`config.mk`:
```
export PLATFORM = ihp-sg13g2
export DESIGN_NAME = serial_ripple_subtractor
export DESIGN_NICKNAME = d
export VERILOG_FILES = /design/src/rtl/serial_ripple_subtractor.sv
export SDC_FILE = /design/constraint.sdc
export NUM_CORES = 1
export LEC_CHECK = 0
export ABC_AREA = 1
export BUFFER_PORTS_ARGS = -buffer_cell sg13g2_buf_2
export CAP_MARGIN = 25
export CORE_AREA = 24 24 87 90
export DETAILED_ROUTE_END_ITERATION = 8
export DIE_AREA = 0 0 111 114
export PLACE_DENSITY = 0.7
export SLEW_MARGIN = 20
export SYNTH_ARGS = -nofsm -noshare
export SYNTH_HDL_FRONTEND = slang
export SYNTH_SLANG_ARGS = --single-unit
```
`constraint.sdc`:
```
create_clock -name clk -period 2 [get_ports clk]
set_input_delay 0.1 -clock clk [delete_from_list [all_inputs] [get_ports clk]]
set_output_delay 0.1 -clock clk [all_outputs]
set_load 0.03 [all_outputs]
```
`src/rtl/serial_ripple_subtractor.sv`:
```
// Bit-serial W-bit subtractor: diff = a - b - bin, one bit per clock, LSB first,
// through a single full-subtractor cell, with a start/busy/done handshake.
module serial_ripple_subtractor #(
    parameter int W  = 4,
    parameter int CW = 3
) (
    input  logic         clk,
    input  logic         reset,
    input  logic         start,
    input  logic [W-1:0] a,
    input  logic [W-1:0] b,
    input  logic         bin,
    output logic         busy,
    output logic         done,
    output logic [W-1:0] diff,
    output logic         bout
);

    typedef enum logic [1:0] {
        S_IDLE,
        S_RUN,
        S_DONE
    } state_t;

    state_t        state_q,  state_d;
    logic [CW-1:0] cnt_q,    cnt_d;
    logic [W-1:0]  sreg_a_q, sreg_a_d;
    logic [W-1:0]  sreg_b_q, sreg_b_d;
    logic          borrow_q, borrow_d;
    logic [W-1:0]  res_q,    res_d;
    logic [W-1:0]  diff_q,   diff_d;
    logic          bout_q,   bout_d;

    logic x, y, d_bit, br_next;

    always_comb begin
        state_d  = state_q;
        cnt_d    = cnt_q;
        sreg_a_d = sreg_a_q;
        sreg_b_d = sreg_b_q;
        borrow_d = borrow_q;
        res_d    = res_q;
        diff_d   = diff_q;
        bout_d   = bout_q;

        x       = sreg_a_q[0];
        y       = sreg_b_q[0];
        d_bit   = x ^ y ^ borrow_q;
        br_next = (~x & y) | (~(x ^ y) & borrow_q);

        case (state_q)
            S_IDLE: begin
                if (start) begin
                    sreg_a_d = a;
                    sreg_b_d = b;
                    borrow_d = bin;
                    res_d    = '0;
                    cnt_d    = '0;
                    state_d  = S_RUN;
                end
            end
            S_RUN: begin
                res_d    = {d_bit, res_q[W-1:1]};
                sreg_a_d = {1'b0, sreg_a_q[W-1:1]};
                sreg_b_d = {1'b0, sreg_b_q[W-1:1]};
                borrow_d = br_next;
                cnt_d    = cnt_q + CW'(1);
                // MSB edge: publish the whole result at once so diff never shows partials
                if (cnt_q == CW'(W - 1)) begin
                    diff_d  = {d_bit, res_q[W-1:1]};
                    bout_d  = br_next;
                    state_d = S_DONE;
                end
            end
            S_DONE: begin
                state_d = S_IDLE;
            end
            default: begin
                state_d = S_IDLE;
            end
        endcase
    end

    always_ff @(posedge clk) begin
        if (reset) begin
            state_q  <= S_IDLE;
            cnt_q    <= '0;
            sreg_a_q <= '0;
            sreg_b_q <= '0;
            borrow_q <= 1'b0;
            res_q    <= '0;
            diff_q   <= '0;
            bout_q   <= 1'b0;
        end else begin
            state_q  <= state_d;
            cnt_q    <= cnt_d;
            sreg_a_q <= sreg_a_d;
            sreg_b_q <= sreg_b_d;
            borrow_q <= borrow_d;
            res_q    <= res_d;
            diff_q   <= diff_d;
            bout_q   <= bout_d;
        end
    end

    assign busy = (state_q != S_IDLE);
    assign done = (state_q == S_DONE);
    assign diff = diff_q;
    assign bout = bout_q;

endmodule

```
# Word-level counts from Yosys, hierarchy flattened
# Cells that the tools add are included.
[classes] add_sub_neg=1 n_mul=0 n_div=0 magnitude_cmp=0 eq_ne=5 shift=0 n_mux=13 n_bitwise=7 reduce_logical=6
[ops] op="one-hot mux 4 bit (2 select lines)" n=3
[ops] op="2-to-1 mux 4 bit" n=3
[ops] op="one-hot mux 3 bit (2 select lines)" n=1
[ops] op="AND reduction 2 bit" n=3
[ops] op="2-to-1 mux 2 bit" n=2
[ops] op="!= test 2 bit, second input constant" n=2
[ops] op="one-hot mux 2 bit (2 select lines)" n=1
[ops] op="nonzero test 2 bit" n=2
[ops] op="adder 3 x 1 -> 3 bit, second input constant" n=1
[ops] op="equality test 3 x 2 -> 1 bit, second input constant" n=1
[ops] op="2-to-1 mux 3 bit" n=1
[ops] op="AND 1 bit" n=2
[ops] op="equality test 2 x 1 -> 1 bit, second input constant" n=1
[ops] op="equality test 2 bit, second input constant" n=1
[ops] op="zero test 2 bit" n=1
[ops] op="NOT 1 bit" n=2
[ops] op="one-hot mux 1 bit (2 select lines)" n=1
[ops] op="bitwise XOR 1 bit" n=2
[ops] op="2-to-1 mux 1 bit" n=1
[ops] op="bitwise OR 1 bit" n=1
[totals] ff_bits=23 latchBits=0 ramBits=0 mem_bits_ro=0 input_bits=12 out_inout_bits=7 word_cells=40 memories=0

# Longest topological paths before layout
# Gate-level depths: netlist (run 1).
[logic_depth] depth_word=5 ltp_mapped=8 ltp_nobuf=8

# Least setup slack after synthesis (run 1)
# Ideal clock, no wire load.
[synth_timing] kind="reg-to-reg" startpoint="register state_q[1]" endpoint="register cnt_q[2]" setup_time_ns=0.122 arrival_time_ns=0.689 required_time_ns=1.878 setup_slack_ns=1.188 stages_incl_launch_ff=7 path_buffers=0 synth_period_minus_slack_ns=0.812 cell_sequence="dfrbpq_1 inv_1 nand2_1 nor2b_1 inv_1 nand3_1 o21ai_1"
[synth_via] elab_chain_cells=3 elab_cells_between_ends=6 cone_classes="eq/ne (2); mux (1); reduce/logical (3)"
[synth_rtl] element="start: declaration" line="25" rtl="state_t state_q, state_d;"
[synth_rtl] element="start signal: assignment" line="95" rtl="state_q <= state_d;"
[synth_rtl] element="equality test 2 x 1 -> 1 bit / zero test 2 bit (equally long branches)" line="51" rtl="case (state_q)"
[synth_rtl] element="nonzero test 2 bit (no source line) / != test 2 bit (equally long branches)"
[synth_rtl] element="AND reduction 2 bit (no source line)"
[synth_rtl] element="end signal: assignment" line="96" rtl="cnt_q <= cnt_d;"
[synth_rtl] element="end: declaration" line="26" rtl="logic [CW-1:0] cnt_q, cnt_d;"
# Several ways; a longest one is shown, not always the timed one.
# A chain may end at the register's enable or synchronous reset.

# Worst setup path after layout (run 1)
[layout_timing] startpoint="register state_q[0]" endpoint="register sreg_a_q[1]"
[layout_via] elab_chain_cells=3 elab_cells_between_ends=6 cone_classes="eq/ne (2); mux (1); reduce/logical (3)"
[layout_rtl] element="equality test 2 x 1 -> 1 bit / zero test 2 bit (equally long branches)" line="51"
[layout_rtl] element="nonzero test 2 bit (no source line) / != test 2 bit (equally long branches)"
[layout_rtl] element="AND reduction 2 bit (no source line)"
[layout_rtl] element="end signal: assignment" line="97" rtl="sreg_a_q <= sreg_a_d;"
[layout_rtl] element="end: declaration" line="27" rtl="logic [W-1:0] sreg_a_q, sreg_a_d;"
# Several ways; a longest one is shown, not always the timed one.

==> results of run 1 <==
## stage by stage
step,power (mW),worst slack (ns),cell area [um^2]
floorplan,0.698,1.19,2130
global placement,0.707,0.869,2220
detailed placement,0.711,0.793,2220
CTS,0.849,0.774,2270
global route,0.877,0.681,2270
finish,0.845,0.779,2270
## layout by cell type (no fill, tap or decap)
cell / instances
nand2_1: 13
a21oi_1: 18
tiehi: 22
o21ai_1: 13
dfrbpq_1: 22
nor2b_1: 8
nor3_1: 1
buf_2: 23
buf_1: 4
nor2_2: 2
inv_8: 1
nand2b_1: 1
inv_1: 14
inv_2: 2
nor2_1: 9
nand2_2: 2
a22oi_1: 4
nand3_1: 6
xnor2_1: 1
## where the power goes
group	switching (mW)	internal [mW]
combinational	0.0473	0.0280
sequential	0.0100	0.616
clock	0.0910	0.0529
## logic make-up after synthesis
family	Yosys count	synth area share
buf+inv	20	0.104
compound gates	35	0.164
flops	22	0.545
simple gates	42	0.176
xor+xnor	1	0.00734
other cells	1	0.00367
## flip-flops by register name (all words and copies together) (netlist names)
signal,flops
cnt_q,3
state_q,2
sreg_a_q,4
diff,4
sreg_b_q,4
res_q,3
borrow_q,1
bout,1
## worst min path at each step
stage,cells past startpoint,startpoint,endpoint,slack (ns)
CTS,2,reset,sreg_b_q[3],0.09
finish,2,reset,state_q[0],0.09
floorplan,1,reset,res_q[3],0.15
global route,2,reset,res_q[1],0.08
global placement,2,cnt_q[1],cnt_q[1],0.28
detailed placement,2,cnt_q[1],cnt_q[1],0.28
## per-layer routing
layer	wire [um]	vias to the layer above	global-route usage
Metal5	0	-	0
Metal4	5	0	0
Metal3	1390	2	0.0600
Metal2	1820	374	0.0956
Metal1	-	478	-
## worst reg2reg max path, delay by kind of cell (launching register included)
kind,cells,stage delay (ns)
AO/OA/AOI/OAI,3,0.65
buffers and inverters,2,0.23
flip-flops,1,0.22
## layout make-up
class,instances,area [um^2]
inverters,15,98.0
repair buffers,22,192
multi-input cells,78,688
flip-flops and latches,22,1080
clock buffers,5,45.4
clock inverters,2,10.9
tie cells,22,160
fillers,214,1530
==> flow_metrics.env, run 1 <==
export IMPL_wl_um=3220
export IMPL_max_stage_delay_ns=0.47
export IMPL_synth_cells=121
export IMPL_grt_pass1_wl_um=5050
export IMPL_final_core_util=0.597
export IMPL_hold_viol=0
export IMPL_final_cell_count_no_fill=166
export IMPL_drv_slew=0
export IMPL_syn2layout_area_growth_pct=14.9
export IMPL_drv_cap=0
export IMPL_dp_cells=159
export IMPL_vdd_drop_max_uv=2400
export IMPL_power_density_nw_per_um2=372
export IMPL_drc_errors=0
export IMPL_worstPathCellList="o21ai_1, inv_8, buf_1, o21ai_1, a21oi_1"
export IMPL_crit_path_end="sreg_a_q[1]"
export IMPL_worst_path_stages=5
export IMPL_core_um2=3800
export IMPL_max_slew_worst_pin_slew_ns=0.577
export IMPL_cts_tree="done"
export IMPL_fp_row_count=16
export IMPL_crit_path_max_fanout=8
export IMPL_synth_area_um2=1980
export IMPL_synth_seq_area_share=0.545
export IMPL_finalCritPeriodShare=0.611
export IMPL_slowest_stage="o21ai_1"
export IMPL_grtUsageTotal=0.0377
export IMPL_cts_made_buffers=5
export IMPL_cts_root_buf="buf_2"
export IMPL_clock_sinks=22
export IMPL_power_leakage_nw=104
export IMPL_grt_overflow=0
export IMPL_required_ns=2.08
export IMPL_grt_pass1_vias=852
export IMPL_reg2reg_depth=5
export IMPL_dieArea_um2=12700
export IMPL_via_count=854
export IMPL_gp_congestion=0.503
export IMPL_status="finished clean"
export IMPL_fin_nets=178
export IMPL_die_y_um=114
export IMPL_arrival_ns=1.31
export IMPL_min_path_type="in -> reg"
export IMPL_numPortBuffers=18
export IMPL_setup_violations=0
export IMPL_regToRegStartpoint="state_q[0]"
export IMPL_hpwl_um=2620
export IMPL_synth_area_leader_cell="dfrbpq_1"
export IMPL_rrSetupSlack_ns=0.78
export IMPL_via_per_inst=5.14
export IMPL_start_util=0.520
export IMPL_wire_per_inst_um=19.4
export IMPL_timing_rr_end="sreg_a_q[1]"
export IMPL_initialDrtViolationCount=40
export IMPL_max_freq_mhz=819
export IMPL_grt_antenna_before_repair=0
export IMPL_drive_gt1_frac=0.181
export IMPL_diodes=0
export IMPL_relSlewSlack=0.770
export IMPL_ys_flop_type="dfrbpq_1"
export IMPL_netlist_top_cells_area="dfrbpq_1 (54%), a21oi_1 (8.3%), o21ai_1 (6.0%)"
export IMPL_crit_path_end_kind="flip-flop"
export IMPL_htree_levels=2
export IMPL_start_kind="flip-flop"
export IMPL_tns_ns=0
export IMPL_grt_max_degree=9
export IMPL_critPathBufInv=2
export IMPL_hold_buffers=0
export IMPL_finalCriticalPeriod_ns=1.22
export IMPL_fin_skew_ns=0.00608
export IMPL_critPathKind="reg -> reg"
export IMPL_synthDistinctLibCells=21
export IMPL_yosysWarnings=1
export IMPL_synth_most_common_cell="dfrbpq_1"
export IMPL_cts_resized_gates=0
export IMPL_clkTransAtPathRegs_ns=0.07
export IMPL_drtAntennaViolNets=0
export IMPL_yosys_area_top_type_share=0.545
export IMPL_io_pins=19
export IMPL_n_tap_cell=0
export IMPL_clock_latency_ns=0.20
export IMPL_syn_mean_instance_area_um2=16.3
export IMPL_rsz0062_at_grt="no"
export IMPL_postCtsSetupBuffers=0
export IMPL_dr_pass1_iters=4
export IMPL_crit_family="compound AO/OA/AOI/OAI gates"
export IMPL_worst_path_most_repeated_cell="o21ai_1"
export IMPL_critPathLaunch="state_q[0]"
export IMPL_fin_hold_ws_ns=0.0871
export IMPL_drv_fanout=0
export IMPL_synthTopCellsByCount="dfrbpq_1 (22), a21oi_1 (18), nand2_1 (13), o21ai_1 (13), inv_1 (12)"
export IMPL_clockBufferDepth=2
export IMPL_synth_seq_cells=22
export IMPL_die_w_um=111
No activity file was read; power rests on OpenSTA's default activity.
==> run 2, diff against run 1 <==
--- a/config.mk
+++ b/config.mk
@@ -8,10 +8,10 @@
 export ABC_AREA = 1
 export BUFFER_PORTS_ARGS = -buffer_cell sg13g2_buf_2
 export CAP_MARGIN = 25
-export CORE_AREA = 24 24 87 90
+export CORE_MARGIN = 24
+export CORE_UTILIZATION = 50
 export DETAILED_ROUTE_END_ITERATION = 8
-export DIE_AREA = 0 0 111 114
-export PLACE_DENSITY = 0.7
+export PLACE_DENSITY = 0.72
 export SLEW_MARGIN = 20
 export SYNTH_ARGS = -nofsm -noshare
 export SYNTH_HDL_FRONTEND = slang
==> constraint.sdc (replaced) <==
create_clock -name clk -period 1 [get_ports clk]
set_input_delay 0.05 -clock clk [delete_from_list [all_inputs] [get_ports clk]]
set_output_delay 0.05 -clock clk [all_outputs]
set_load 0.03 [all_outputs]
==> flow_metrics.env, run 2 (synthesized netlist as in run 1, its figures left out) <==
export IMPL_status="finished clean"
export IMPL_cts_tree="done"
export IMPL_worstPathCellList="o21ai_1, buf_4, buf_1, a22oi_1, nor2_1"
export IMPL_relSlewSlack=0.929
export IMPL_n_tap_cell=0
export IMPL_drv_slew=0
export IMPL_drv_cap=0
export IMPL_cts_root_buf="buf_2"
export IMPL_grt_pass1_vias=957
export IMPL_fp_row_count=15
export IMPL_final_cell_mix="buf_2 (25), dfrbpq_1 (22), tiehi (22), a21oi_1 (18), inv_1 (14)"
export IMPL_tns_ns=0
export IMPL_io_pins=19
export IMPL_arrival_ns=0.95
export IMPL_diodes=0
export IMPL_clock_sinks=22
export IMPL_vdd_drop_max_uv=4540
export IMPL_die_w_um=111
export IMPL_layout_cells_most_common="buf_2"
export IMPL_wl_um=3240
export IMPL_start_util=0.555
export IMPL_drc_errors=0
export IMPL_rrSetupSlack_ns=0.13
export IMPL_timing_rr_end="sreg_a_q[3]"
export IMPL_clkTransAtPathRegs_ns=0.06
export IMPL_start_kind="flip-flop"
export IMPL_crit_path_end="sreg_a_q[3]"
export IMPL_fin_skew_ns=0.00522
export IMPL_max_freq_mhz=1150
export IMPL_min_path_type="in -> reg"
export IMPL_min_delay_start="reset"
export IMPL_gr_usage_metal2=0.100
export IMPL_required_ns=1.08
export IMPL_max_stage_delay_ns=0.22
export IMPL_syn2layout_area_growth_pct=17.7
export IMPL_critPathKind="reg -> reg"
export IMPL_htree_levels=2
export IMPL_grtUsageTotal=0.0403
export IMPL_initialDrtViolationCount=34
export IMPL_drtAntennaViolNets=0
export IMPL_regToRegStartpoint="state_q[0]"
export IMPL_core_um2=3570
export IMPL_gp_congestion=0.492
export IMPL_rsz0062_at_grt="no"
export IMPL_via_per_inst=5.06
export IMPL_power_density_nw_per_um2=731
export IMPL_fin_nets=182
export IMPL_finalCritPeriodShare=0.871
export IMPL_clockBufferDepth=2
export IMPL_crit_path_max_fanout=5
export IMPL_reg2reg_depth=5
export IMPL_numPortBuffers=18
export IMPL_final_core_util=0.653
export IMPL_finalCriticalPeriod_ns=0.871
export IMPL_via_count=861
export IMPL_grt_max_degree=9
export IMPL_crit_path_end_kind="flip-flop"
export IMPL_dieArea_um2=12300
export IMPL_dr_pass1_iters=4
export IMPL_power_leakage_nw=82.6
export IMPL_slowest_stage="dfrbpq_1"
export IMPL_drive_gt1_frac=0.200
export IMPL_grt_overflow=0
export IMPL_drv_fanout=0
export IMPL_grt_pass1_wl_um=5510
export IMPL_grt_use_metal4=0.000384
export IMPL_clock_latency_ns=0.20
export IMPL_grt_busiest_layer="Metal2"
export IMPL_wire_per_inst_um=19.0
export IMPL_cts_made_buffers=5
export IMPL_setup_violations=0
export IMPL_die_y_um=111
export IMPL_critPathLaunch="state_q[0]"
export IMPL_grt_antenna_before_repair=0
export IMPL_hpwl_um=2640
export IMPL_grt_use_metal3=0.0648
export IMPL_max_slew_worst_pin_slew_ns=0.178
export IMPL_hold_viol=0
==> run 2: changes by cell type in the layout (fill, tap and decap cells not counted) <==
| cell | before | now |
|---|---|---|
| buf_2 | 23 | 25 |
| buf_4 | 0 | 1 |
| buf_8 | 0 | 1 |
==> run 2: what timing repair did <==
action,4_1_cts,5_1_grt
setup buffers,0,0
resized for setup,0,1
hold buffers,0,0
setup endpoints to repair,0,1
==> run 2: power by group <==
group	internal, mW	switching (mW)	total [mW]
clock	0.106	0.182	0.288
combinational	0.0664	0.0938	0.160
sequential	1.23	0.0208	1.25
==> run 2: layout make-up <==
type	instances	area (um^2)
inverters	15	98.0
tie cells	22	160
clock inverters	2	10.9
multi-input cells	78	688
flip-flops and latches	22	1080
clock buffers	5	45.4
fillers	207	1240
repair buffers	26	249
==> run 2: per-layer routing <==
metal,wire length [um],vias to the layer above
Metal4,29,0
Metal5,0,-
Metal3,1440,6
Metal1,-,490
Metal2,1760,365
==> run 2: worst min path at each step <==
stage	slack, ns	to	cells after the start
3_3_place_gp	0.25	state_q[0]	2
3_5_place_dp	0.24	res_q[3]	2
5_1_grt	0.03	sreg_b_q[3]	2
2_1_floorplan	0.10	res_q[3]	1
4_1_cts	0.03	sreg_b_q[3]	2
6_report	0.03	sreg_b_q[3]	2
==> run 2: stage by stage <==
| stage | cells | hold slack [ns] | setup WS, ns | power [mW] | cell area [um^2] |
|---|---|---|---|---|---|
| after global routing | 170 | 0.0259 | 0.0343 | 1.78 | 2330 |
| after CTS | 170 | 0.0287 | 0.0803 | 1.71 | 2330 |
| after floorplan | 142 | 0.103 | 0.188 | 1.40 | 2130 |
| final | 170 | 0.0338 | 0.129 | 1.70 | 2330 |
| after detailed placement | 163 | 0.243 | 0.0910 | 1.43 | 2270 |
| after global placement | 163 | 0.246 | 0.129 | 1.43 | 2270 |
==> run 2: critical path, delay by kind of cell (launching register included) <==
kind | cells | cell delay [ns]
AOI/OAI and AO/OA | 2 | 0.20
DFF | 1 | 0.22
buffers and inverters | 2 | 0.27
and+or+nand+nor | 1 | 0.07
==> run 3, diff against run 2 <==
--- a/config.mk
+++ b/config.mk
@@ -8,10 +8,10 @@
 export ABC_AREA = 1
 export BUFFER_PORTS_ARGS = -buffer_cell sg13g2_buf_2
 export CAP_MARGIN = 25
-export CORE_MARGIN = 24
-export CORE_UTILIZATION = 50
+export CORE_AREA = 24 24 87 90
 export DETAILED_ROUTE_END_ITERATION = 8
-export PLACE_DENSITY = 0.72
+export DIE_AREA = 0 0 111 114
+export PLACE_DENSITY = 0.7
 export SLEW_MARGIN = 20
 export SYNTH_ARGS = -nofsm -noshare
 export SYNTH_HDL_FRONTEND = slang
==> constraint.sdc (replaced) <==
create_clock -name clk -period 1.1 [get_ports clk]
set_input_delay 0.055 -clock clk [delete_from_list [all_inputs] [get_ports clk]]
set_output_delay 0.055 -clock clk [all_outputs]
set_load 0.03 [all_outputs]
==> flow_metrics.env, run 3 (synthesized netlist as in run 1, its figures left out) <==
export IMPL_status="finished clean"
export IMPL_drv_cap=0
export IMPL_diodes=0
export IMPL_arrival_ns=1.01
export IMPL_dieArea_um2=12700
export IMPL_reg2reg_depth=6
export IMPL_swShare=0.182
export IMPL_fin_area_um2=2300
export IMPL_die_w_um=111
export IMPL_clockPowerShare=0.174
export IMPL_fin_hold_ws_ns=0.0265
export IMPL_cts_tree="done"
export IMPL_gr_usage_metal2=0.106
export IMPL_clock_latency_ns=0.20
export IMPL_min_delay_start="reset"
export IMPL_max_freq_mhz=1070
export IMPL_critPathLaunch="state_q[0]"
export IMPL_fill_cells=211
export IMPL_io_pins=19
export IMPL_intPower_mw=1.27
export IMPL_initialDrtViolationCount=73
export IMPL_grt_antenna_before_repair=0
export IMPL_via_per_inst=5.27
export IMPL_placedInstanceArea_um2=2220
export IMPL_crit_path_max_fanout=8
export IMPL_seqCellArea_um2=1080
export IMPL_grt_max_degree=9
export IMPL_min_path_type="in -> reg"
export IMPL_cts_resized_gates=0
export IMPL_grtUsageTotal=0.0403
export IMPL_grt_use_metal4=0
export IMPL_postCtsSetupBuffers=0
export IMPL_crit_path_end_kind="flip-flop"
export IMPL_numPortBuffers=18
export IMPL_grt_overflow=0
export IMPL_final_core_util=0.604
export IMPL_finalCriticalPeriod_ns=0.934
export IMPL_drv_slew=0
export IMPL_power_density_nw_per_um2=676
export IMPL_grt_use_metal3=0.0611
export IMPL_cts_made_buffers=5
export IMPL_wl_metal4_um=118
export IMPL_p_comb_frac=0.092
export IMPL_die_y_um=114
export IMPL_core_um2=3800
export IMPL_setup_violations=0
export IMPL_clkTransAtPathRegs_ns=0.07
export IMPL_critPathKind="reg -> reg"
export IMPL_rsz0062_at_grt="no"
export IMPL_cts_root_buf="buf_2"
export IMPL_wire_per_inst_um=20.4
export IMPL_start_kind="flip-flop"
export IMPL_drc_errors=0
export IMPL_drive_gt1_frac=0.183
export IMPL_drv_fanout=0
export IMPL_p_sw_mw=0.282
export IMPL_hold_viol=0
export IMPL_syn2layout_area_growth_pct=16.1
export IMPL_power_leakage_nw=103
export IMPL_clock_sinks=22
export IMPL_dr_pass1_iters=4
export IMPL_grt_pass1_vias=882
export IMPL_drt_metal2_wl_um=1910
export IMPL_finalCritPeriodShare=0.849
export IMPL_layout_cells_most_common="buf_2"
export IMPL_fp_row_count=16
export IMPL_p_total_mw=1.55
export IMPL_start_util=0.520
export IMPL_wl_metal3_um=1430
export IMPL_relSlewSlack=0.925
export IMPL_final_cell_mix="buf_2 (24), dfrbpq_1 (22), tiehi (22), a21oi_1 (18), inv_1 (14)"
export IMPL_grt_pass1_wl_um=5460
export IMPL_vdd_drop_max_uv=6790
export IMPL_fin_nets=181
export IMPL_tns_ns=0
export IMPL_power_frac_seq=0.734
export IMPL_wl_um=3450
export IMPL_hold_buffers=0
export IMPL_via_count=890
export IMPL_grt_busiest_layer="Metal2"
export IMPL_max_slew_worst_pin_slew_ns=0.188
export IMPL_multi_input_area_um2=688
export IMPL_drtAntennaViolNets=0
export IMPL_n_tap_cell=0
export IMPL_regToRegStartpoint="state_q[0]"
export IMPL_fin_skew_ns=0.00747
export IMPL_hpwl_um=2690
export IMPL_gp_congestion=0.503
export IMPL_htree_levels=2
export IMPL_hold_depth=2
export IMPL_required_ns=1.17
export IMPL_clockBufferDepth=2
[run 3: cell types whose count changed in the layout (fill, tap and decap cells not counted)]
cell   before  now
buf_4       1    0
buf_8       1    0
buf_1       4    6
buf_2      25   24
[run 3: power by group through the flow]
| stage | Clock, mW | Sequential, mW | Combinational, mW |
|---|---|---|---|
| 2_1_floorplan | 0 | 1.15 | 0.116 |
| 3_3_place_gp | 0 | 1.16 | 0.130 |
| 3_5_place_dp | 0 | 1.16 | 0.136 |
| 4_1_cts | 0.276 | 1.14 | 0.137 |
| 5_1_grt | 0.313 | 1.14 | 0.162 |
| 6_report | 0.269 | 1.14 | 0.142 |
[run 3: final timing paths]
kind | end | slack (ns)
max reg2reg | diff[1] | 0.17
min | res_q[3] | 0.03
min reg2reg | cnt_q[1] | 0.30
max | diff[1] | 0.17
[run 3: metrics by stage]
step                worst slack [ns]  cells
floorplan                      0.288    142
global placement               0.117    160
detailed placement            0.0607    160
CTS                           0.0410    167
global route                  0.0649    169
finish                         0.166    169
[run 3: per-layer routing]
metal | vias up | part of all wire
Metal4 | 0 | 0.034
Metal5 | - | 0
Metal1 | 488 | -
Metal2 | 378 | 0.55
Metal3 | 24 | 0.41
[run 3: layout make-up]
class                      count  area share
inverter                      15      0.0427
timing repair buffer          25      0.0941
multi-input combinational     78       0.300
clock buffer                   5      0.0198
tie                           22      0.0696
sequential                    22       0.470
clock inverter                 2     0.00474
[run 3: critical path, cell delays in order (launching register included)]
cell,delay (ns)
dfrbpq_1,0.23
inv_2,0.05
nor2_2,0.14
inv_1,0.07
nor2_2,0.09
nand2_2,0.11
o21ai_1,0.12
